### src/rtl/if_prefetch.sv
// if_prefetch: instruction-fetch front end ahead of the IF/ID registers.
// Issues one request at a time to a variable-latency instruction memory and
// buffers the returned words in a small circular queue of {pc, instr} pairs.
// Flushes on a MEM-stage redirect, holds on stall, stops issuing on halt.
//
// Ports:
//   clk, rst_n            clock, asynchronous active-low reset
//   imem_req, imem_addr   fetch request and word address (held until ack)
//   imem_ack, imem_data   memory completion and returned instruction word
//   redirect, *_addr      taken branch/jump and its target address
//   hlt                   halt seen at WB; blocks new requests only
//   stall                 downstream not accepting this cycle
//   instr_valid/instr/pc  queue head: instruction and its fetch address + 1
module if_prefetch #(
  parameter int unsigned DEPTH = 4,
  parameter int unsigned AW    = 16
) (
  input  logic          clk,
  input  logic          rst_n,
  output logic          imem_req,
  output logic [AW-1:0] imem_addr,
  input  logic          imem_ack,
  input  logic [15:0]   imem_data,
  input  logic          redirect,
  input  logic [AW-1:0] redirect_addr,
  input  logic          hlt,
  input  logic          stall,
  output logic          instr_valid,
  output logic [15:0]   instr,
  output logic [AW-1:0] pc
);

  localparam int unsigned PW = $clog2(DEPTH);
  localparam logic [PW:0] DEPTH_CNT = (PW+1)'(DEPTH);

  typedef enum logic [1:0] {StIdle, StWait, StDiscard} state_e;

  state_e        r_state;
  logic [AW-1:0] r_fetch_addr;
  logic [AW-1:0] r_req_addr;
  logic [PW-1:0] r_rd_ptr;
  logic [PW-1:0] r_wr_ptr;
  logic [PW:0]   r_count;
  logic [15:0]   r_data_mem [DEPTH];
  logic [AW-1:0] r_pc_mem   [DEPTH];

  logic          w_pop;
  logic          w_issue;
  logic          w_push;
  logic [PW:0]   w_count_after_pop;
  logic [AW-1:0] w_push_pc;

  assign instr_valid       = (r_count != '0);
  assign w_pop             = instr_valid && !stall && !redirect;
  assign w_count_after_pop = r_count - {{PW{1'b0}}, w_pop};

  // Using the post-pop occupancy lets issue restart in the same cycle a pop
  // frees a slot. rst_n keeps the request low while reset is held.
  assign w_issue = rst_n && (r_state == StIdle) && !hlt && !redirect &&
                   (w_count_after_pop < DEPTH_CNT);

  // In WAIT the fetch address has not moved since issue, so fetch_addr + 1 is
  // the pc of the word being returned in both IDLE and WAIT.
  assign w_push = imem_ack && !redirect &&
                  (((r_state == StIdle) && w_issue) || (r_state == StWait));

  assign w_push_pc = r_fetch_addr + 1'b1;

  // Once issued, the address comes from r_req_addr: a redirect in WAIT moves
  // fetch_addr but the outstanding request must stay stable until its ack.
  assign imem_req  = w_issue || (r_state != StIdle);
  always_comb begin
    imem_addr = '0;
    if (imem_req) begin
      imem_addr = (r_state == StIdle) ? r_fetch_addr : r_req_addr;
    end
  end

  assign instr = instr_valid ? r_data_mem[r_rd_ptr] : 16'h0000;
  assign pc    = instr_valid ? r_pc_mem[r_rd_ptr]   : '0;

  // Fetch FSM and fetch address.
  always_ff @(posedge clk or negedge rst_n) begin
    if (!rst_n) begin
      r_state      <= StIdle;
      r_fetch_addr <= '0;
      r_req_addr   <= '0;
    end else begin
      case (r_state)
        StIdle: begin
          if (w_issue) begin
            r_req_addr <= r_fetch_addr;
            if (imem_ack) begin
              r_fetch_addr <= w_push_pc;
            end else begin
              r_state <= StWait;
            end
          end
        end
        StWait: begin
          if (imem_ack) begin
            r_state <= StIdle;
            if (!redirect) begin
              r_fetch_addr <= w_push_pc;
            end
          end else if (redirect) begin
            r_state <= StDiscard;
          end
        end
        StDiscard: begin
          // Returned word belongs to the abandoned path; drop it.
          if (imem_ack) begin
            r_state <= StIdle;
          end
        end
        default: r_state <= StIdle;
      endcase
      // Redirect overrides any increment above.
      if (redirect) begin
        r_fetch_addr <= redirect_addr;
      end
    end
  end

  // Queue pointers and occupancy.
  always_ff @(posedge clk or negedge rst_n) begin
    if (!rst_n) begin
      r_rd_ptr <= '0;
      r_wr_ptr <= '0;
      r_count  <= '0;
    end else if (redirect) begin
      r_rd_ptr <= '0;
      r_wr_ptr <= '0;
      r_count  <= '0;
    end else begin
      if (w_pop) begin
        r_rd_ptr <= r_rd_ptr + 1'b1;
      end
      if (w_push) begin
        r_wr_ptr <= r_wr_ptr + 1'b1;
      end
      r_count <= w_count_after_pop + {{PW{1'b0}}, w_push};
    end
  end

  // Queue storage; reads are masked by instr_valid so no reset is needed.
  always_ff @(posedge clk) begin
    if (w_push) begin
      r_data_mem[r_wr_ptr] <= imem_data;
      r_pc_mem[r_wr_ptr]   <= w_push_pc;
    end
  end

endmodule

### config.mk
export PLATFORM = asap7
export DESIGN_NAME = if_prefetch
export DESIGN_NICKNAME = d
export VERILOG_FILES = /design/src/rtl/if_prefetch.sv
export SDC_FILE = /design/constraint.sdc
export NUM_CORES = 1
export LEC_CHECK = 0
export ABC_AREA = 1
export BUFFER_PORTS_ARGS = -buffer_cell BUFx2_ASAP7_75t_R
export CAP_MARGIN = 20
export CELL_PAD_IN_SITES_DETAIL_PLACEMENT = 1
export CELL_PAD_IN_SITES_GLOBAL_PLACEMENT = 1
export CORE_ASPECT_RATIO = 1.2
export CORE_MARGIN = 2
export CORE_UTILIZATION = 43
export CORNER = BC
export CTS_CLUSTER_SIZE = 12
export DETAILED_ROUTE_END_ITERATION = 12
export PLACE_DENSITY_LB_ADDON = 0.1
export SYNTH_ARGS = -nofsm -noshare
export SYNTH_HDL_FRONTEND = slang
export SYNTH_SLANG_ARGS = --single-unit
### constraint.sdc
# times in ps, capacitances in fF
create_clock -name clk -period 250 [get_ports clk]
set_input_delay 62.5 -clock clk [delete_from_list [all_inputs] [get_ports clk]]
set_output_delay 62.5 -clock clk [all_outputs]
set_load 1 [all_outputs]
==> metrics, run 1 <==
Layout Nets approximately 1.1k; # fillers 1801; PnR worst setup slack -39.25 ps; Syn Inst Count around 870; clock tree sinks roughly 170; Area contributors post-synth DFFHQNx1 (32%), AO21x1 (22%), DFFASRHQNx1 (13%), NOR2x1 (11%), AOI21x1 (4.8%); Clock Path Buffers 2; Crit. End Element primary output; Critical Path Source Type flip-flop; Worst R2R Start r_state[1]$_DFFE_PN0P_; max cap viols 0; final hold vios 0; share of cells above drive strength 1 between 20% and 30%; status finished with violations; n_diodes 0; failing checks setup timing; largest net degree at the start of global routing 42; Die Height around 22 um; Power Density 30210 nW/um^2; Antenna Violating Nets Remaining 0; # DRC 0; CTS root buf BUFx4; Post-Route WL roughly 2800 um; worst skew pair latency about 66 ps; CP peak stage delay between 40 and 50 ps; length of the first detailed-routing pass in iterations 4; Max FO, Critical Path 7; first-pass GRT wire length ~4200 um; Static Leakage between 90 and 100 nW; fin. max-slew vios 0; CTS buffer count 17; CP max stage cell DFFASRHQNx1; Final Setup Violations 49; Max Clock Skew between 6 and 7 ps; syn_area_per_cell 0.1338 um^2; WP data required 188 ps; normalized max-slew margin between 60% and 70%; Die ar. 420.5 um^2; TNS Setup -1664 ps; Row Count 66; CTS clock-pin slew for the worst setup and hold paths 17 ps; Final Util between 50% and 60%; Synth-to-Final Area Change 22.14%; hold_sp redirect_addr[6]; sequential area share after synthesis between 40% and 50%; Final period util 115.7%; CP arrival roughly 230 ps; GP Congestion 0.5448; starting density of the core 43.88%; area leader, netlist DFFHQNx1; WL/cell ~2.3 um; H-tree Lvls 4; CP Launch Point r_state[1]$_DFFE_PN0P_; Die W 19.06 um; ordered cell list for the critical path AND2x2, AND4x1, NAND2x2, BUFx6f, NOR2x1, AO21x1, BUFx2; crit path kind reg2out; vias between 8k and 9k; share of the synthesized area in the top cell type a little under a third; Synthesis Warnings 1; core area 266.6 um^2; port bufs 87; Vias/cell approximately 6.9; Slew @ Worst Pin approximately 110 ps; Pwr Total roughly 4.3 mW; gr usage total roughly 8%; Cell variety after synth 31; Seq cells post-synth 169; vias in the first global route between 7k and 8k; DP HPWL 1763 um; 1st-iter DRT viols between 100 and 150; RSZ-0062 raised after global routing true; path category of the worst min-delay check in2reg; grt total ovfl 0; CTS tree built; I/O pin count between 80 and 90; VDD IR max just under 8 mV; fmax 3457 MHz; Tmin final slightly below 300 ps; Netlist Area Pre-Place 117.0 um^2
## placed cells by master (no fill, tap or decap), types with 10 or more instances in the layout
master       netlist  layout
AOI21x1           48      48
NOR2x1           145     137
AO21x1           296     296
BUFx3              6      80
BUFx6f            12      24
INVx1             45      42
BUFx12f            1      13
NOR2x2             2      10
NAND2x1           18      17
BUFx2             39      52
DFFASRHQNx1       41      41
TIEHIx1            1      41
AND2x2            33      32
XOR2x2            12      12
OAI21x1           11      11
BUFx10             0      16
DFFHQNx1         128     128
## metrics by stage
step | cells | area (um^2) | hold slack (ps) | setup slack (ps)
3_3_place_gp | 1128 | 129.5 | 42.77 | -9.303
3_5_place_dp | 1128 | 129.5 | 42.34 | -8.717
6_report | 1191 | 142.9 | 7.847 | -39.25
5_1_grt | 1191 | 142.9 | 3.958 | -47.01
4_1_cts | 1179 | 140.3 | 7.121 | -39.98
2_1_floorplan | 914 | 118.9 | 40.13 | -1.518
## layer usage
metal / GRT usage, % / wire, um
M7: 0 / 0
M6: 0 / 0
M5: 1.867 / 65
M4: 2.614 / 196
M3: 15.96 / 1359
M2: 17.53 / 1158
## flip-flops by register name (all words and copies together) (netlist names)
signal and flops:
r_wr_ptr 2, r_fetch_addr 16, r_rd_ptr 2, r_data_mem 64
r_state 2, r_req_addr 16, r_count 3, r_pc_mem 64
## final cells by class
cell class / instances / area, um^2 / area share [%]
multi-input combinational: 593 / 56.66 / 39.66
sequential: 169 / 52.87 / 37.00
timing repair buffer: 173 / 18.27 / 12.79
clock buffer: 25 / 6.299 / 4.409
tap: 132 / 3.849 / 2.694
inverter: 51 / 2.479 / 1.735
tie: 41 / 1.793 / 1.255
clock inverter: 7 / 0.6561 / 0.4592
## power breakdown
part / internal, mW / total [mW] / switching, mW
Clock: 0.747 / 1.18 / 0.429
Sequential: 1.50 / 1.70 / 0.196
Combinational: 0.775 / 1.44 / 0.664
## Yosys cell counts (all sizes together)
cell type,instances
AND2,34
AND3,2
AND4,2
AO21,296
AO31,1
AOI21,48
AOI22,7
BUF,60
DFFASRHQN,41
DFFHQN,128
INV,51
NAND2,22
NAND3,4
NOR2,147
NOR3,1
OA21,2
OAI21,11
OAI22,1
OR4,1
TIEHI,1
XNOR2,2
XOR2,12
## logic make-up (layout without fill, tap and decap cells)
family	Yosys count	in the layout	share of synthesized area (%)
DFF	169	169	45.20
and+or+nand+nor	213	213	16.63
AOI/OAI and AO/OA	366	366	29.39
xor gates and xnor gates	14	14	1.919
buffers and inverters	111	256	6.830
other	1	41	0.03739
## worst max-delay path, delay by kind of cell, from the launching register on
family	cells	cell delay [ps]
and+or+nand+nor	4	62
DFF	1	44
buffers and inverters	2	33
AOI/OAI and AO/OA	1	18
## final timing paths
path	endpoint	slack, ps	depth (start not counted)
max	imem_addr[14]	-39	7
min	r_fetch_addr[6]$_DFFE_PN0P_	8	3
max reg2reg	r_data_mem[3][9]$_DFFE_PP_	2	12
min reg2reg	r_fetch_addr[6]$_DFFE_PN0P_	42	1
max in group asynchronous	r_count[2]$_DFF_PN0_	191	2
min in group asynchronous	r_req_addr[12]$_DFFE_PN0P_	22	2
## timing repair
item / in CTS / in global routing
hold buffers: 0 / 0
gates resized for setup: 76 / 32
setup buffers: 10 / 8
setup endpoints to repair: 49 / 177
cloned: 9 / 6
pin swaps: 16 / 23
(Power assumes the default switching activity.)
==> inputs of run 2 (changes only) <==
Settings changed: SKIP_CTS_REPAIR_TIMING set to 1.
==> metrics, run 2 (same netlist as run 1, synthesis figures left out) <==
Synth-to-Final Area Change 18.51%; length of the first detailed-routing pass in iterations 4; Sw Ratio around 30%; DP HPWL approximately 1800 um; Slew @ Worst Pin around 100 ps; Worst R2R Start r_state[1]$_DFFE_PN0P_; core area 266.6 um^2; M4 wire length about 190 um; I/O pin count 88; Critical Path Source Type flip-flop; Power Density slightly above 30000 nW/um^2; RSZ-0062 raised after global routing true; CTS root buf BUFx4; Sequential Power Share roughly two fifths; Top Registers r_data_mem (64), r_pc_mem (64); CP max stage cell DFFASRHQNx1; # DRC 0; crit path kind reg2out; CP peak stage delay 53 ps; final hold vios 0; placed insts roughly 1.1k; largest net degree at the start of global routing 44; Final Setup Violations 49; vias 7922; port bufs 87; CTS tree built; worst skew pair latency 66 ps; gr usage total ~7.4%; normalized max-slew margin roughly 70%; Final period util 117.4%; Pwr Total 4.238 mW; cells on worst reg2reg path 12; fin cells 1171; Tmin final between 200 and 300 ps; starting density of the core between 40% and 50%; ordered cell list for the critical path INVx2, BUFx12f, AO21x1, AO21x1, AOI21x1, BUFx3; CTS clock-pin slew for the worst setup and hold paths around 17 ps; wire length on M3 ~1200 um; hold_sp redirect_addr[6]; clock tree sinks between 150 and 200; VDD IR max 7.419 mV; Antenna Violating Nets Remaining 0; Clock Path Buffers 2; WHS roughly 8.0 ps; Die Height approximately 22 um; vias in the first global route about 7.7k; cell-internal power approximately 3.0 mW; Hold Path Sink r_fetch_addr[6]$_DFFE_PN0P_; failing checks setup timing; status finished with violations; max layer used M5; Max FO, Critical Path 39; fin. max-slew vios 0; Die ar. 420.5 um^2; grt total ovfl 0; Static Leakage approximately 86 nW; H-tree Lvls 4; GP Congestion 0.5448; Die W about 19 um; cell mode on critical path AO21x1; CP arrival around 230 ps; Post-Route WL ~2600 um; PnR worst setup slack -43.43 ps; CTS buffer count 17; first-pass GRT wire length 3992 um; WL/cell 2.203 um; max cap viols 0; reg-to-reg endpoint r_data_mem[1][3]$_DFFE_PP_; Max Clock Skew between 6 and 7 ps; share of cells above drive strength 1 between 20% and 30%; Vias/cell about 6.8; R2R Setup Slk roughly 5.9 ps; pre-CTS setup slack -8.717 ps; Comb pwr share between 30 and 40%; Final Util a little over half; Row Count 66; Min-Delay Path Depth 3; M2 wire length between 1000 and 1500 um; Clock Power Share 27.7%; Layout Nets between 1k and 1.5k; WP data required roughly 190 ps; most frequent cells in the layout AO21x1 (296), NOR2x1 (142), DFFHQNx1 (128); fmax 3408 MHz; n_diodes 0; path category of the worst min-delay check in2reg; most common cell after layout, fill and taps aside AO21x1; 1st-iter DRT viols 126; Crit. End Element primary output; Sw Pwr 1.262 mW
run 2: cell count changes in the layout (fill, tap and decap cells not counted), moves of 2 or more:
cell / change
BUFx4f: -2
BUFx12f: -9
INVx1: +2
BUFx3: -10
INVx3: +2
BUFx2: +7
NOR2x1: +5
NOR2x2: -5
INVx4: -3
BUFx6f: -6
run 2: per-stage QoR:
stage / cell area (um^2) / setup TNS, ps
after floorplan: 118.9 / -22.25
after global placement: 129.5 / -355.8
after detailed placement: 129.5 / -542.7
after CTS: 136.5 / -1880
after global routing: 138.6 / -2304
final: 138.6 / -1900
run 2: how the worst max path moves through the flow:
stage	startpoint	to	slack [ps]	cells after the start
3_5_place_dp	redirect	imem_addr[11]	-9	8
2_1_floorplan	redirect	r_data_mem[3][0]$_DFFE_PP_	-2	11
3_3_place_gp	redirect	imem_addr[11]	-9	8
4_1_cts	r_state[0]$_DFFE_PN0P_	imem_addr[11]	-47	7
6_report	r_rd_ptr[0]$_DFFE_PN0P_	instr[4]	-43	6
5_1_grt	r_state[1]$_DFFE_PN0P_	imem_addr[12]	-52	7
run 2: final cells by class:
type / instances / area [um^2]
Clock buffer: 25 / 6.299
Clock inverter: 7 / 0.6561
Fill cell: 1807 / 127.9
Inverter: 51 / 2.391
Multi-Input combinational cell: 593 / 56.31
Sequential cell: 169 / 52.87
Tap cell: 132 / 3.849
Tie cell: 41 / 1.793
Timing Repair Buffer: 153 / 14.46
run 2: per-layer routing:
metal | global-route usage [%] | vias up
M6 | 0 | 0
M2 | 16.40 | 4423
M4 | 2.752 | 57
M5 | 1.790 | 0
M3 | 14.82 | 270
M1 | - | 3172
M7 | 0 | -
run 2: power groups by stage:
stage	registers (mW)	clock network [mW]	logic, mW
after floorplan	1.72	0	1.09
after global placement	1.73	0	1.32
after detailed placement	1.73	0	1.33
after CTS	1.70	1.19	1.34
after global routing	1.72	1.22	1.44
final	1.70	1.17	1.37
run 2: worst max-delay path, delay by kind of cell (launching register included):
kind | cells | cell delay (ps)
DFF | 1 | 53
buffers and inverters | 3 | 53
AOI/OAI and AO/OA | 3 | 48
==> inputs of run 3 (changes only) <==
Settings changed: ABC_AREA 1 to unset, ABC_CLOCK_PERIOD_IN_PS set to 250.
==> metrics, run 3 <==
Power Density ~21000 nW/um^2; Netlist Area Pre-Place approximately 130 um^2; path category of the worst min-delay check in2reg; CTS root buf BUFx4; CTS buffer count 17; Pwr Total 3.157 mW; failing checks setup timing; max cap viols 0; Die Height 22.95 um; most frequent cell after synthesis INVx1; clock tree sinks between 150 and 200; Syn Inst Count just under 1k; fmax 3439 MHz; Row Count 69; Top Registers r_data_mem (64), r_pc_mem (64); cell-internal power ~2.2 mW; Max FO, Critical Path 29; final hold vios 0; Max Clock Skew 3.847 ps; Seq cells post-synth roughly 170; syn_area_per_cell around 0.13 um^2; GP Congestion around 0.56; Clock Power Share 32.2%; RSZ-0062 raised after global routing true; FFs w/ async S/R, synth roughly a quarter; Final Setup Violations slightly below 50; TNS Setup -1700 ps; Tmin final 290.8 ps; CP arrival ~230 ps; Post-Route WL between 3000 and 4000 um; vias in the first global route roughly 9.0k; Die W between 15 and 20 um; core area roughly 290 um^2; Sw Ratio 28.79%; n_diodes 0; starting density of the core 43.96%; share of the synthesized area in the top cell type between 20 and 30%; WP data required roughly 190 ps; most frequent cells after synthesis INVx1 (136), DFFHQNx1 (128), BUFx2 (97); most common cell after layout, fill and taps aside INVx1; VDD IR max between 6 and 7 mV; crit path kind reg2out; # fillers ~2k; # DRC 0; Synthesis Warnings 1; vias 9622; Crit. End Element primary output; length of the first detailed-routing pass in iterations 4; most frequent cells in the layout INVx1 (135), DFFHQNx1 (128), BUFx3 (82); Sequential Power Share between 40% and 50%; WL/cell 2.574 um; share of cells above drive strength 1 37.26%; Die ar. 454.2 um^2; fin. max-slew vios 0; PnR worst setup slack -40.76 ps; largest net degree at the start of global routing approximately 100; Final period util 116.3%; Cell variety after synth 34; CTS tree built; first-pass GRT wire length 4915 um; gr usage total under 10%; sequential area share after synthesis between 40% and 50%; Sw Pwr 908.8 uW; 1st-iter DRT viols ~200; area leader, netlist DFFHQNx1; Slew @ Worst Pin about 160 ps; status finished with violations; port bufs between 80 and 90; Static Leakage around 100 nW; Comb pwr share between 20% and 30%; Synth-to-Final Area Change 17.85%; CTS clock-pin slew for the worst setup and hold paths 14 ps; Vias/cell 7.541; top_reg_cell synth DFFHQNx1; Antenna Violating Nets Remaining 0; I/O pin count approximately 90; grt total ovfl 0; worst skew pair latency 63 ps; Area contributors post-synth DFFHQNx1 (29%), DFFASRHQNx1 (12%), AND4x1 (6.3%), OA21x2 (6.2%), OA211x2 (6.1%); Critical Path Source Type flip-flop; Clock Path Buffers 2; normalized max-slew margin about half; DP HPWL about 2200 um; H-tree Lvls 4; Layout Nets between 1k and 1.5k
## run 3: cell types whose count changed in the layout (fill, tap and decap cells not counted), moves of 15 or more
cell     change
AND2x2      -24
AND4x1      +77
AO21x1     -233
AOI21x1     -15
INVx1       +91
NAND2x1     +62
NOR2x1     -136
OA211x2     +67
OA21x2      +76
OAI22x1     +15
OR4x1       +33
## run 3: kinds of logic after synthesis
family,count (synthesis),synth area share [%]
AND/OR/NAND/NOR,255,19.15
AO/OA/AOI/OAI,309,27.63
other,1,0.03399
XOR/XNOR,14,1.756
flip-flops,169,41.08
buffers and inverters,235,10.34
## run 3: metrics by stage
| step | util, % | hold WS (ps) | area, um^2 | setup WS (ps) | std cells |
|---|---|---|---|---|---|
| after global placement | 48.39 | 34.73 | 141.7 | -0.7218 | 1223 |
| after global routing | 51.80 | 11.66 | 151.6 | -49.28 | 1276 |
| after detailed placement | 48.39 | 35.11 | 141.7 | -3.096 | 1223 |
| final | 51.80 | 15.83 | 151.6 | -40.76 | 1276 |
| after CTS | 50.51 | 13.90 | 147.9 | -46.33 | 1255 |
| after floorplan | - | 34.02 | 130.8 | 1.373 | 1023 |
## run 3: final cells by class
type / instances / area (um^2) / share of cell area (%)
Timing Repair Buffer: 182 / 17.69 / 11.66
Tie cell: 41 / 1.793 / 1.183
Clock buffer: 23 / 4.943 / 3.259
Sequential cell: 169 / 52.87 / 34.86
Inverter: 136 / 6.007 / 3.961
Tap cell: 138 / 4.024 / 2.654
Clock inverter: 9 / 1.254 / 0.8268
Multi-Input combinational cell: 578 / 63.07 / 41.59
## run 3: power groups by stage
stage / Sequential, mW / Clock [mW] / Combinational [mW]
finish: 1.41 / 1.02 / 0.728
global route: 1.42 / 1.05 / 0.768
CTS: 1.41 / 1.03 / 0.709
detailed placement: 1.44 / 0 / 0.705
global placement: 1.44 / 0 / 0.700
floorplan: 1.43 / 0 / 0.574
## run 3: worst paths after layout
check / startpoint / to / slack [ps] / cells past startpoint
min in group asynchronous: rst_n / r_state[0]$_DFFE_PN0P_ / 18 / 2
max in group asynchronous: rst_n / r_req_addr[11]$_DFFE_PN0P_ / 192 / 2
worst min-delay path: redirect_addr[12] / r_fetch_addr[12]$_DFFE_PN0P_ / 16 / 2
worst max register to register: r_fetch_addr[4]$_DFFE_PN0P_ / r_fetch_addr[14]$_DFFE_PN0P_ / 3 / 5
worst min register to register: r_pc_mem[3][13]$_DFFE_PP_ / r_pc_mem[3][13]$_DFFE_PP_ / 35 / 1
worst max-delay path: r_rd_ptr[0]$_DFFE_PN0P_ / instr[1] / -41 / 6
## run 3: metal layers
metal / wire length (um) / vias to the layer above / track usage, %
M6: 0 / 0 / 0
M1: - / 3712 / -
M3: 1736 / 409 / 18.14
M5: 53 / 0 / 1.481
M4: 226 / 51 / 2.390
M7: 0 / - / 0
M2: 1268 / 5450 / 18.34
## run 3: critical path, stage by stage, from the launching register on
cell	delay, ps
DFFASRHQNx1	43
BUFx3	21
BUFx24	23
NAND2x1	16
OA211x2	21
OA21x2	16
BUFx2	13
